--- src/rtl/nibble_serial_adder_ctrl.sv ---
// Nibble-serial add/subtract sequencer that time-shares one external 4-bit
// ripple-carry adder, stepping least-significant nibble first.
module nibble_serial_adder_ctrl #(
  parameter int unsigned NIBBLES = 4
) (
  input  logic                   clk,
  input  logic                   rst_n,
  input  logic                   start,
  input  logic                   sub,
  input  logic [4*NIBBLES-1:0]   op_a,
  input  logic [4*NIBBLES-1:0]   op_b,
  output logic [3:0]             add_a,
  output logic [3:0]             add_b,
  output logic                   add_cin,
  input  logic [3:0]             add_sum,
  input  logic                   add_cout,
  output logic                   busy,
  output logic                   done,
  output logic [4*NIBBLES-1:0]   result,
  output logic                   carry_out,
  output logic                   overflow
);

  localparam int unsigned W  = 4 * NIBBLES;
  localparam int unsigned IW = (NIBBLES > 2) ? $clog2(NIBBLES) : 1;
  localparam int unsigned BW = IW + 2;

  typedef enum logic [1:0] {
    IDLE = 2'd0,
    RUN  = 2'd1,
    DONE = 2'd2
  } state_t;

  state_t          state;
  logic [W-1:0]    a_reg;
  logic [W-1:0]    b_reg;
  logic            carry_q;
  logic [IW-1:0]   idx;
  logic [BW-1:0]   base;

  // Bit offset of the nibble currently being processed.
  assign base = {idx, 2'b00};

  // Adder drive: selected operand nibbles while running, quiet otherwise.
  always_comb begin
    add_a   = 4'h0;
    add_b   = 4'h0;
    add_cin = 1'b0;
    if (state == RUN) begin
      add_a   = a_reg[base +: 4];
      add_b   = b_reg[base +: 4];
      add_cin = carry_q;
    end
  end

  // Sequencer: latch operands on start, step one nibble per clock, pulse done.
  always_ff @(posedge clk or negedge rst_n) begin
    if (!rst_n) begin
      state     <= IDLE;
      a_reg     <= '0;
      b_reg     <= '0;
      carry_q   <= 1'b0;
      idx       <= '0;
      busy      <= 1'b0;
      done      <= 1'b0;
      result    <= '0;
      carry_out <= 1'b0;
      overflow  <= 1'b0;
    end else begin
      done <= 1'b0;
      case (state)
        IDLE: begin
          if (start) begin
            a_reg     <= op_a;
            b_reg     <= sub ? ~op_b : op_b;
            carry_q   <= sub;
            idx       <= '0;
            result    <= '0;
            carry_out <= 1'b0;
            overflow  <= 1'b0;
            busy      <= 1'b1;
            state     <= RUN;
          end
        end
        RUN: begin
          result[base +: 4] <= add_sum;
          carry_q           <= add_cout;
          if (idx == IW'(NIBBLES - 1)) begin
            // Final nibble: its sign bits decide signed overflow.
            carry_out <= add_cout;
            overflow  <= (add_a[3] == add_b[3]) && (add_sum[3] != add_a[3]);
            idx       <= '0;
            done      <= 1'b1;
            state     <= DONE;
          end else begin
            idx <= idx + IW'(1);
          end
        end
        DONE: begin
          busy  <= 1'b0;
          state <= IDLE;
        end
        default: begin
          busy  <= 1'b0;
          state <= IDLE;
        end
      endcase
    end
  end

endmodule

--- config.mk ---
export PLATFORM = ihp-sg13g2
export DESIGN_NAME = nibble_serial_adder_ctrl
export DESIGN_NICKNAME = d
export VERILOG_FILES = /design/src/rtl/nibble_serial_adder_ctrl.sv
export SDC_FILE = /design/constraint.sdc
export NUM_CORES = 1
export LEC_CHECK = 0
export BUFFER_PORTS_ARGS = -buffer_cell sg13g2_buf_2
export CAP_MARGIN = 20
export CORE_ASPECT_RATIO = 1.5
export CORE_UTILIZATION = 57
export CTS_BUF_LIST = sg13g2_buf_4 sg13g2_buf_8
export DETAILED_ROUTE_END_ITERATION = 7
export HOLD_SLACK_MARGIN = 0.1
export PLACE_DENSITY = 0.86
export SETUP_SLACK_MARGIN = 0.2
export SLEW_MARGIN = 15
export SYNTH_ARGS = -nofsm -noshare
export SYNTH_HDL_FRONTEND = slang
export SYNTH_SLANG_ARGS = --single-unit
--- constraint.sdc ---
create_clock -name clk -period 2.35 [get_ports clk]
set_clock_uncertainty 0.05 [all_clocks]
set_input_delay 0.235 -clock clk [delete_from_list [all_inputs] [get_ports clk]]
set_output_delay 0.235 -clock clk [all_outputs]
set_load 0.01 [all_outputs]
# ---- Word-level counts from Yosys, hierarchy flattened
# Index checks and enable logic that the tools add are counted.
dict set report word_totals {
  elab_cells 56
  in_bits 41
  register_bits 57
  out_inout_bits 29
}
dict set report classes {
  n_mux 24
  bitwise_logic 2
  addsub 2
  shift 4
  n_reduce_logical 8
  eq_ne 6
}
# operator n
set op_table {}
lappend op_table {{2-to-1 mux 16 bit} 2}
lappend op_table {{one-hot mux 16 bit (2 select lines)} 1}
lappend op_table {{indexed part select 16 x 5 -> 4 bit} 2}
lappend op_table {{bitwise mux 16 bit} 1}
lappend op_table {{NOT 16 bit} 1}
lappend op_table {{variable shift 4 x 6 -> 16 bit, first input constant} 1}
lappend op_table {{indexed part select 4 x 6 -> 16 bit} 1}
lappend op_table {{2-to-1 mux 1 bit} 8}
lappend op_table {{2-to-1 mux 2 bit} 4}
lappend op_table {{2-to-1 mux 4 bit} 2}
lappend op_table {{one-hot mux 1 bit (2 select lines)} 4}
lappend op_table {{one-hot mux 2 bit (2 select lines)} 2}
lappend op_table {{AND reduction 2 bit} 4}
lappend op_table {{negation 4 -> 6 bit} 1}
lappend op_table {{AND reduction 3 bit} 1}
lappend op_table {{adder 2 x 1 -> 2 bit, second input constant} 1}
lappend op_table {{equality test 2 x 1 -> 1 bit, second input constant} 1}
lappend op_table {{equality test 2 bit, second input constant} 1}
lappend op_table {{zero test 2 bit} 1}
lappend op_table {{!= test 2 x 1 -> 1 bit, second input constant} 1}
lappend op_table {{!= test 2 bit, second input constant} 1}
lappend op_table {{nonzero test 2 bit} 1}
lappend op_table {{equality test 1 bit} 1}
lappend op_table {{logical AND 1 bit} 1}
lappend op_table {{2 further kinds} 2}

# ---- Longest topological paths before layout
# Gate-level depths: netlist (run 1).
dict set report logic_depth {
  depth_word 6
  ltp_mapped 6
  mapped_depth_nobuf 5
}

# ---- Least setup slack after synthesis (run 1)
# OpenSTA, ideal clock, no wires.
dict set report synth_path {
  path_type {register to output}
  startpoint {reg idx[0]}
  endpoint {out add_a[0]}
  setup_slack_ps 1354
  required_ps 2065
  arrival_time_ps 711
  stages_incl_launch_ff 4
  cell_sequence {dfrbpq_1 buf_4 mux4_1 and2_1}
}
dict set report synth_via {
  elab_chain_len 2
}
# element line
set synth_lines {}
lappend synth_lines {{start: declaration} 38} ;# logic [IW-1:0] idx;
lappend synth_lines {{start signal: assignment} 96} ;# idx <= idx + IW'(1);
lappend synth_lines {{indexed part select 16 x 5 -> 4 bit} 50} ;# add_a = a_reg[base +: 4];
lappend synth_lines {{2-to-1 mux 4 bit} 49} ;# if (state == RUN) begin
lappend synth_lines {{end: declaration} 12} ;# output logic [3:0] add_a,
# No other way between the ends.

# ---- Worst setup path after layout (run 1)
dict set report layout_path {
  startpoint {reg idx[1]}
  endpoint {out add_b[3]}
}
dict set report layout_via {
  elab_chain_len 2
}
# element line
set layout_lines {}
lappend layout_lines {{indexed part select 16 x 5 -> 4 bit} 51} ;# add_b = b_reg[base +: 4];
lappend layout_lines {{2-to-1 mux 4 bit} 49}
lappend layout_lines {{end: declaration} 13} ;# output logic [3:0] add_b,
# No other way between the ends.

==> results_dict.tcl, run 1 <==
set metrics [dict create \
    pin_count 70 \
    max-vdd-ir-drop_mv 5.95 \
    drive_above_1_share_pct 25.2 \
    dp.cells 307 \
    clkSinkCount 57 \
    core_area_um2 8210 \
    tns_ps 0 \
    power.total_mw 4.06 \
    grt_usage_pct 9.24 \
    port_buffers 69 \
    grt_max_degree 17 \
    worstMarginPinSlew_ps 306 \
    clk_pin_slew_ps 30 \
    drtIter0Drc 123 \
    initial_utilization_pct 59.2 \
    htree_levels 4 \
    cts_tree "done" \
    layout.nets 405 \
    seq_power_share_pct 51.7 \
    area_growth_pct 33.8 \
    slew_violations 0 \
    hold_end "carry_q" \
    max_freq_mhz 630 \
    synth-main-ff-cell "dfrbpq_1" \
    grt_overflow_total 0 \
    r2r-end "b_reg[14]" \
    ys_warn_count 1 \
    p_sw_mw 1.00 \
    final_area_um2 6500 \
    status "finished with violations" \
    period_share_pct 67.6 \
    antenna_found_initial 0 \
    setup_ws_ps 762 \
    cts_buffer_depth 2 \
    failed_checks "fanout limit" \
    yosysUniqueCellTypes 24 \
    dieArea_um2 16300 \
    syn_nets 271 \
    syn-mean-instance-area_um2 21.1 \
    grt_pass1_wl_um 16000 \
    num_rows 29 \
    placed_cell_area_um2 5450 \
    drv_fanout 1 \
    hp-class "in2reg" \
    fin_util_pct 79.1 \
    postCtsSetupBuffers 0 \
    syn_inst 230 \
    wire_per_inst_um 27.6 \
    ff2ff_path_depth 7 \
    place_ws_ps 1000 \
    report.final.setup_viol 0 \
    endpoint_kind "primary output" \
    via_per_inst 5.94 \
    clock_latency_ps 330 \
    yosysTopAreaCell "dfrbpq_1" \
    multi_input_area_um2 1790 \
    maxCapViolations 0 \
    grt_pass1_vias 2304 \
    combPwrFrac_pct 28.4 \
    crit_fanout 6 \
    startpoint_type "flop" \
    vias 2192 \
    n_fill_cell 288 \
    synthTopCellsByArea "dfrbpq_1 (58%), o21ai_1 (6.9%), mux2_1 (6.4%), mux4_1 (6.3%), xnor2_1 (4.8%)" \
    cp_data_required_time_ps 2070 \
    p_leak_nw 172 \
    dieWidth_um 110 \
    gp_congestion 0.490 \
    hold_depth 4 \
    hold_start "add_cout" \
    die_h_um 148 \
    slew_headroom_pct 87.8 \
    clkPwrFrac_pct 19.8 \
    ff_latch_area_um2 2790 \
    synth_top_area_share_pct 57.5 \
    stdcell_count 369 \
    rsz0062_at_grt "false" \
    diodes 0 \
    yosys_register_bits 57 \
    swShare_pct 24.7 \
    well_tap_count 0 \
    ys_seq_area_share_pct 57.5 \
    cts-root-buf "buf_4" \
    syn_area_um2 4860 \
    drc 0 \
    powerDensity_nw_per_um2 625 \
    cts_buffers 17 \
    crit_type "reg2out" \
    r2r_start "state[1]" \
    ant_nets 0 \
    fin_crit_ps 1590 \
    p_int_mw 3.06 \
    hold_slack_ps 141 \
    wl_um 10200 \
    drtPass1Iterations 4 \
    cp_data_arrival_time_ps 1300 \
    reg2reg_slack_ps 930 \
    dpl.hpwl_um 6750 \
    hold_violations 0 \
]
==> cell usage in the layout (no fill, tap or decap), drive strengths merged <==
cell type,synthesis,final
a21o,1,1
a21oi,1,1
a22oi,2,2
and2,12,12
buf,17,111
dfrbpq,57,57
dlygate4sd3,0,38
inv,9,16
mux2,17,17
mux4,8,8
nand2,28,28
nand2b,3,3
nand3,14,14
nand3b,1,1
nand4,1,1
nor2,1,1
nor2b,2,2
nor3,1,1
o21ai,37,37
or2,1,1
or4,1,1
xnor2,16,16
==> logic make-up (layout without fill, tap and decap cells) <==
kind of cell | count (synthesis) | after routing | share of synthesized area (%)
and+or+nand+nor | 65 | 65 | 11.7
DFF | 57 | 57 | 57.5
AOI/OAI and AO/OA | 41 | 41 | 7.81
buffers and inverters | 26 | 165 | 5.61
muxes | 25 | 25 | 12.6
xor gates and xnor gates | 16 | 16 | 4.78
==> cell type report <==
type,instances,share of cell area (%)
clock buffer,17,6.03
clock inverter,7,0.587
sequential,57,43.0
inverter,9,0.754
timing repair buffer,132,22.1
multi-input combinational,147,27.6
==> repair_timing <==
| item | 4_1_cts | 5_1_grt |
|---|---|---|
| hold buffers | 38 | 0 |
| endpoints found under the setup margin | 0 | 0 |
| endpoints found under the hold margin | 45 | 0 |
| resized for setup | 0 | 0 |
==> routing by layer <==
layer | wire, µm | part of all wire (%) | track usage [%]
Metal5 | 27 | 0.27 | 0
Metal4 | 521 | 5.1 | 0.684
Metal3 | 3860 | 38 | 12.2
Metal2 | 5780 | 57 | 26.0
==> worst max-delay path: stages, from the launching register on <==
cell and delay, ps:
dfrbpq_1 240, buf_1 220, mux4_1 310, and2_1 110, buf_2 90
==> power by group through the flow <==
stage               sequential (mW)  combinational, mW  clock, mW
floorplan                      2.08              0.765          0
global placement               2.09               1.05          0
detailed placement             2.11               1.09          0
CTS                            2.10               1.14      0.812
global route                   2.13               1.27      0.865
finish                         2.10               1.16      0.806
==> worst max path at each step <==
| stage | from | end | cells past startpoint |
|---|---|---|---|
| floorplan | idx[0] | add_a[0] | 3 |
| global placement | start | b_reg[14] | 8 |
| detailed placement | start | b_reg[2] | 8 |
| CTS | idx[1] | add_b[3] | 4 |
| global route | idx[1] | add_b[3] | 4 |
| finish | idx[1] | add_b[3] | 4 |
==> synthesized netlist by cell type, types with 2 or more instances <==
cell type,count
dfrbpq_1,57
mux2_1,17
o21ai_1,37
buf_2,11
inv_1,9
nand2_1,27
mux4_1,8
nand2b_1,3
xnor2_1,16
a22oi_1,2
and2_1,12
buf_8,4
nor2b_2,2
nand3_1,14
buf_4,2
(Power assumes the default switching activity.)
==> run 2, diff against run 1 <==
--- a/config.mk
+++ b/config.mk
@@ -8,11 +8,11 @@
 export BUFFER_PORTS_ARGS = -buffer_cell sg13g2_buf_2
 export CAP_MARGIN = 20
 export CORE_ASPECT_RATIO = 1.5
-export CORE_UTILIZATION = 57
+export CORE_UTILIZATION = 55
 export CTS_BUF_LIST = sg13g2_buf_4 sg13g2_buf_8
 export DETAILED_ROUTE_END_ITERATION = 7
 export HOLD_SLACK_MARGIN = 0.1
-export PLACE_DENSITY = 0.86
+export PLACE_DENSITY = 0.83
 export SETUP_SLACK_MARGIN = 0.2
 export SLEW_MARGIN = 15
 export SYNTH_ARGS = -nofsm -noshare
==> constraint.sdc (replaced) <==
create_clock -name clk -period 1.5 [get_ports clk]
set_clock_uncertainty 0.05 [all_clocks]
set_input_delay 0.15 -clock clk [delete_from_list [all_inputs] [get_ports clk]]
set_output_delay 0.15 -clock clk [all_outputs]
set_load 0.01 [all_outputs]
==> run 2 against run 1 <==
  * The run still ends with fanout limit unresolved
  * Core utilization down 2.6 points
  * First-iteration DRC count rose by 18%
  * Clock power is 56% higher
  * Non-clock buffer count is 9 higher
  * Die area grew 2.6%
  * Global-route usage fell by 0.69 points
  * Critical endpoint is now add_a[2]
  * Highest routed layer unchanged
==> results_dict.tcl, run 2 (synthesis gave the netlist of run 1 again) <==
set metrics [dict create \
    status "finished with violations" \
    failed_checks "fanout limit" \
    layout.nets 414 \
    grt_usage_pct 8.55 \
    startpoint_type "flop" \
    cts_tree "done" \
    critPathMaxStageDelay_ps 230 \
    hold_violations 0 \
    crit_type "reg2out" \
    grt_pass1_vias 2291 \
    drc 0 \
    drtPass1Iterations 4 \
    drtIter0Drc 145 \
    grt_overflow_total 0 \
    dp.cells 309 \
    drive_above_1_share_pct 27.2 \
    grt_pass1_wl_um 15300 \
    report.final.setup_viol 0 \
    max-vdd-ir-drop_mv 8.89 \
    cp_num_buf_inv 2 \
    port_buffers 69 \
    clock_latency_ps 330 \
    area_growth_pct 36.4 \
    final_area_um2 6620 \
    p_leak_nw 195 \
    worstMarginPinSlew_ps 291 \
    placed_cell_area_um2 5460 \
    pin_count 70 \
    num_rows 30 \
    cts_buffers 17 \
    cp_cell_sequence "buf_4, mux4_1, and2_1, buf_2" \
    grt_max_degree 17 \
    wl_metal2_um 5860 \
    initial_utilization_pct 56.1 \
    gp_congestion 0.472 \
    clk_pin_slew_ps 30 \
    powerDensity_nw_per_um2 967 \
    fin_crit_ps 1250 \
    metal3WireLength_um 3480 \
    max_freq_mhz 803 \
    wl_um 9490 \
    cp_data_arrival_time_ps 1050 \
    cp_data_required_time_ps 1300 \
    die_h_um 150 \
    dieArea_um2 16800 \
    wire_per_inst_um 25.1 \
    critPathSlowestCell "mux4_1" \
    via_per_inst 5.61 \
    crit_fanout 6 \
    stdcell_count 378 \
    period_share_pct 83.1 \
    cts-root-buf "buf_4" \
    diodes 0 \
    layout_common_cells "buf_2 (75), dfrbpq_1 (54), dlygate4sd3_1 (41)" \
    wl_metal4_um 144 \
    clkSinkCount 57 \
    dpl.hpwl_um 6600 \
    cp_top_family "multiplexers" \
    dieWidth_um 112 \
    drv_fanout 1 \
    core_area_um2 8650 \
    cts_buffer_depth 2 \
    top_layer "Metal5" \
    rsz0062_at_grt "true" \
    tns_ps 0 \
    antenna_found_initial 0 \
    maxCapViolations 0 \
    slew_violations 0 \
    final_common_cell "buf_2" \
    ant_nets 0 \
    vias 2122 \
    slew_headroom_pct 88.4 \
    well_tap_count 0 \
    n_fill_cell 316 \
    hp-class "in2reg" \
    endpoint_kind "primary output" \
    htree_levels 4 \
    reg2reg_slack_ps 270 \
]
[run 2: path summary, 6_finish.rpt]
| kind | from | end | cells past startpoint |
|---|---|---|---|
| setup reg to reg | state[0] | carry_q | 6 |
| min in group asynchronous | rst_n | result[1] | 2 |
| max in group asynchronous | rst_n | b_reg[8] | 4 |
| setup / recovery | idx[0] | add_a[2] | 4 |
| hold / removal | sub | b_reg[5] | 4 |
| hold reg to reg | b_reg[0] | b_reg[0] | 2 |
[run 2: tightest hold or removal path, delay by kind of cell]
kind                   cells  cell delay [ps]
XOR/XNOR                   1              120
buffers and inverters      2              250
AO/OA/AOI/OAI              1               50
[run 2: repair_timing]
item | 4_1_cts | 5_1_grt
resized for setup | 4 | 6
pin swaps | 0 | 0
setup endpoints to repair | 8 | 22
hold buffers | 41 | 0
setup buffers | 2 | 2
hold endpoints to repair | 57 | 0
[run 2: report_power, final]
part	internal, mW	switching (mW)	total, mW
clock	0.815	0.443	1.26
combinational	1.02	0.836	1.85
sequential	3.03	0.264	3.30
total	4.86	1.54	6.41
[run 2: cell type report]
cell class	instances	area [µm²]	area share [%]
Clock inverter	7	38.1	0.575
Timing Repair Buffer	141	1550	23.4
Multi-Input combinational cell	147	1790	27.1
Clock buffer	17	392	5.92
Sequential cell	57	2800	42.2
Inverter	9	49.0	0.740
[run 2: per-layer routing]
layer	vias to the layer above	GRT usage (%)
Metal4	2	0
Metal2	957	24.7
Metal1	1133	-
Metal3	30	11.3
Metal5	-	0
[run 2: stage by stage]
stage,hold WS [ps],power [mW],util [%],setup slack (ps)
after global routing,227,6.74,76.5,182
after detailed placement,227,4.99,63.1,309
after floorplan,196,4.46,-,589
final,217,6.41,76.5,254
after CTS,206,6.37,76.2,205
after global placement,223,4.93,63.1,391
==> run 3, diff against run 2 <==
--- a/config.mk
+++ b/config.mk
@@ -8,11 +8,11 @@
 export BUFFER_PORTS_ARGS = -buffer_cell sg13g2_buf_2
 export CAP_MARGIN = 20
 export CORE_ASPECT_RATIO = 1.5
-export CORE_UTILIZATION = 55
+export CORE_UTILIZATION = 50
 export CTS_BUF_LIST = sg13g2_buf_4 sg13g2_buf_8
 export DETAILED_ROUTE_END_ITERATION = 7
 export HOLD_SLACK_MARGIN = 0.1
-export PLACE_DENSITY = 0.83
+export PLACE_DENSITY = 0.8
 export SETUP_SLACK_MARGIN = 0.2
 export SLEW_MARGIN = 15
 export SYNTH_ARGS = -nofsm -noshare
==> constraint.sdc (replaced) <==
create_clock -name clk -period 1.1 [get_ports clk]
set_clock_uncertainty 0.05 [all_clocks]
set_input_delay 0.11 -clock clk [delete_from_list [all_inputs] [get_ports clk]]
set_output_delay 0.11 -clock clk [all_outputs]
set_load 0.01 [all_outputs]
==> run 3 against run 2 <==
  * The flow finishes with violations (fanout limit, setup timing)
  * First-iteration DRC count increased by 19%
  * Flip-flop and latch count unchanged
  * Sequential share of layout area fell by 4.0 points
  * Clock-buffer cell count did not move
  * Critical path depth unchanged
==> results_dict.tcl, run 3 (synthesis gave the netlist of run 1 again) <==
set metrics [dict create \
    ff2ff_path_depth 8 \
    critPathMaxStageDelay_ps 220 \
    layout_common_cells "buf_2 (83), dfrbpq_1 (53), dlygate4sd3_1 (40)" \
    rsz0062_at_grt "true" \
    antenna_found_initial 0 \
    grt_pass1_wl_um 17200 \
    p_sw_mw 2.45 \
    seq_power_share_pct 47.0 \
    vias 2365 \
    gp_congestion 0.506 \
    crit_fanout 4 \
    cts_buffers 17 \
    clock_latency_ps 330 \
    drive_above_1_share_pct 37.7 \
    num_rows 31 \
    crit_type "reg2out" \
    swShare_pct 25.2 \
    dieWidth_um 115 \
    grt_usage_pct 8.92 \
    ant_nets 0 \
    endpoint_kind "primary output" \
    setup_ws_ps -132 \
    grt_overflow_total 0 \
    final_area_um2 7320 \
    well_tap_count 0 \
    htree_levels 4 \
    initial_utilization_pct 51.7 \
    port_buffers 69 \
    worstMarginPinSlew_ps 232 \
    dieArea_um2 18000 \
    clk_pin_slew_ps 30 \
    power.total_mw 9.70 \
    p_int_mw 7.25 \
    startpoint_type "flop" \
    cp_cell_sequence "buf_8, mux4_1, and2_1, buf_2" \
    wl_um 11200 \
    combPwrFrac_pct 35.1 \
    powerDensity_nw_per_um2 1330 \
    fin_crit_ps 1230 \
    fin_util_pct 77.9 \
    slew_violations 0 \
    failed_checks "fanout limit, setup timing" \
    diodes 0 \
    drtIter0Drc 173 \
    max-vdd-ir-drop_mv 9.78 \
    dpl.hpwl_um 7050 \
    critPathSlowestCell "dfrbpq_2" \
    drtPass1Iterations 4 \
    clkPwrFrac_pct 17.8 \
    slew_headroom_pct 90.8 \
    cts-root-buf "buf_4" \
    cts_tree "done" \
    grt_pass1_vias 2434 \
    area_growth_pct 50.7 \
    place_ws_ps 80.9 \
    hold_violations 0 \
    dp.cells 315 \
    stdcell_count 403 \
    cp_data_arrival_time_ps 1070 \
    drv_fanout 1 \
    clkSinkCount 57 \
    cts_buffer_depth 2 \
    maxCapViolations 0 \
    max_freq_mhz 812 \
    final_common_cell "buf_2" \
    status "finished with violations" \
    core_area_um2 9390 \
    period_share_pct 112 \
    grt_max_degree 17 \
    pin_count 70 \
    layout.nets 439 \
    p_leak_nw 214 \
    drc 0 \
    cp_data_required_time_ps 940 \
    report.final.setup_viol 9 \
    hp-class "in2reg" \
    placed_cell_area_um2 5590 \
    n_fill_cell 327 \
    hold_depth 5 \
    die_h_um 156 \
    via_per_inst 5.87 \
    wire_per_inst_um 27.9 \
]
[run 3: changes by cell type in the layout (fill, tap and decap cells not counted), moves of 2 or more]
cell	before	now
and2_1	12	10
buf_8	16	29
nand2_2	2	21
nand2_1	26	7
buf_1	22	24
buf_2	75	83
buf_16	0	6
buf_4	4	1
and2_2	0	2
[run 3: worst max-delay path, delay by kind of cell, from the launching register on]
family,cells,cell delay [ps]
flip-flops,1,220
buffers and inverters,2,190
multiplexers,1,220
AND/OR/NAND/NOR,1,100
[run 3: per-stage QoR]
step / hold WS (ps) / setup TNS [ps]
after global placement: 222 / 0
after floorplan: 156 / 0
after global routing: 190 / -1430
final: 205 / -869
after CTS: 102 / -802
after detailed placement: 227 / 0
[run 3: cell type report]
type / count / area, µm² / area share, %
multi-input cells: 147 / 1880 / 25.7
inverters: 9 / 49.0 / 0.669
flip-flops and latches: 57 / 2800 / 38.3
repair buffers: 166 / 2160 / 29.5
clock buffers: 17 / 392 / 5.36
clock inverters: 7 / 38.1 / 0.521
[run 3: timing repair]
| item | 4_1_cts | 5_1_grt |
|---|---|---|
| endpoints found under the setup margin | 59 | 64 |
| gates resized for setup | 64 | 8 |
| hold buffers | 40 | 0 |
| setup buffers | 19 | 5 |
| pin swaps | 34 | 17 |
| endpoints found under the hold margin | 60 | 0 |
[run 3: worst paths after layout]
path                            slack [ps]     start       end
worst max register to register           0  state[0]  b_reg[7]
worst min register to register         240  b_reg[0]  b_reg[0]
min in group asynchronous              360     rst_n  state[1]
worst max-delay path                  -130    idx[0]  add_b[0]
worst min-delay path                   200     start      busy
max in group asynchronous              320     rst_n    idx[1]
[run 3: power groups by stage]
stage	clock, mW	combinational [mW]	sequential [mW]
finish	1.73	3.41	4.56
floorplan	0	1.63	4.45
global placement	0	2.36	4.51
detailed placement	0	2.43	4.54
global route	1.84	3.65	4.63
CTS	1.73	3.19	4.54
[run 3: layer usage]
layer   global-route usage, %  wire, µm  up-vias
Metal1                      -         -     1186
Metal4                 0.0808       382        0
Metal2                   27.0      6900     1112
Metal3                   11.0      3950       67
Metal5                      0         0        -
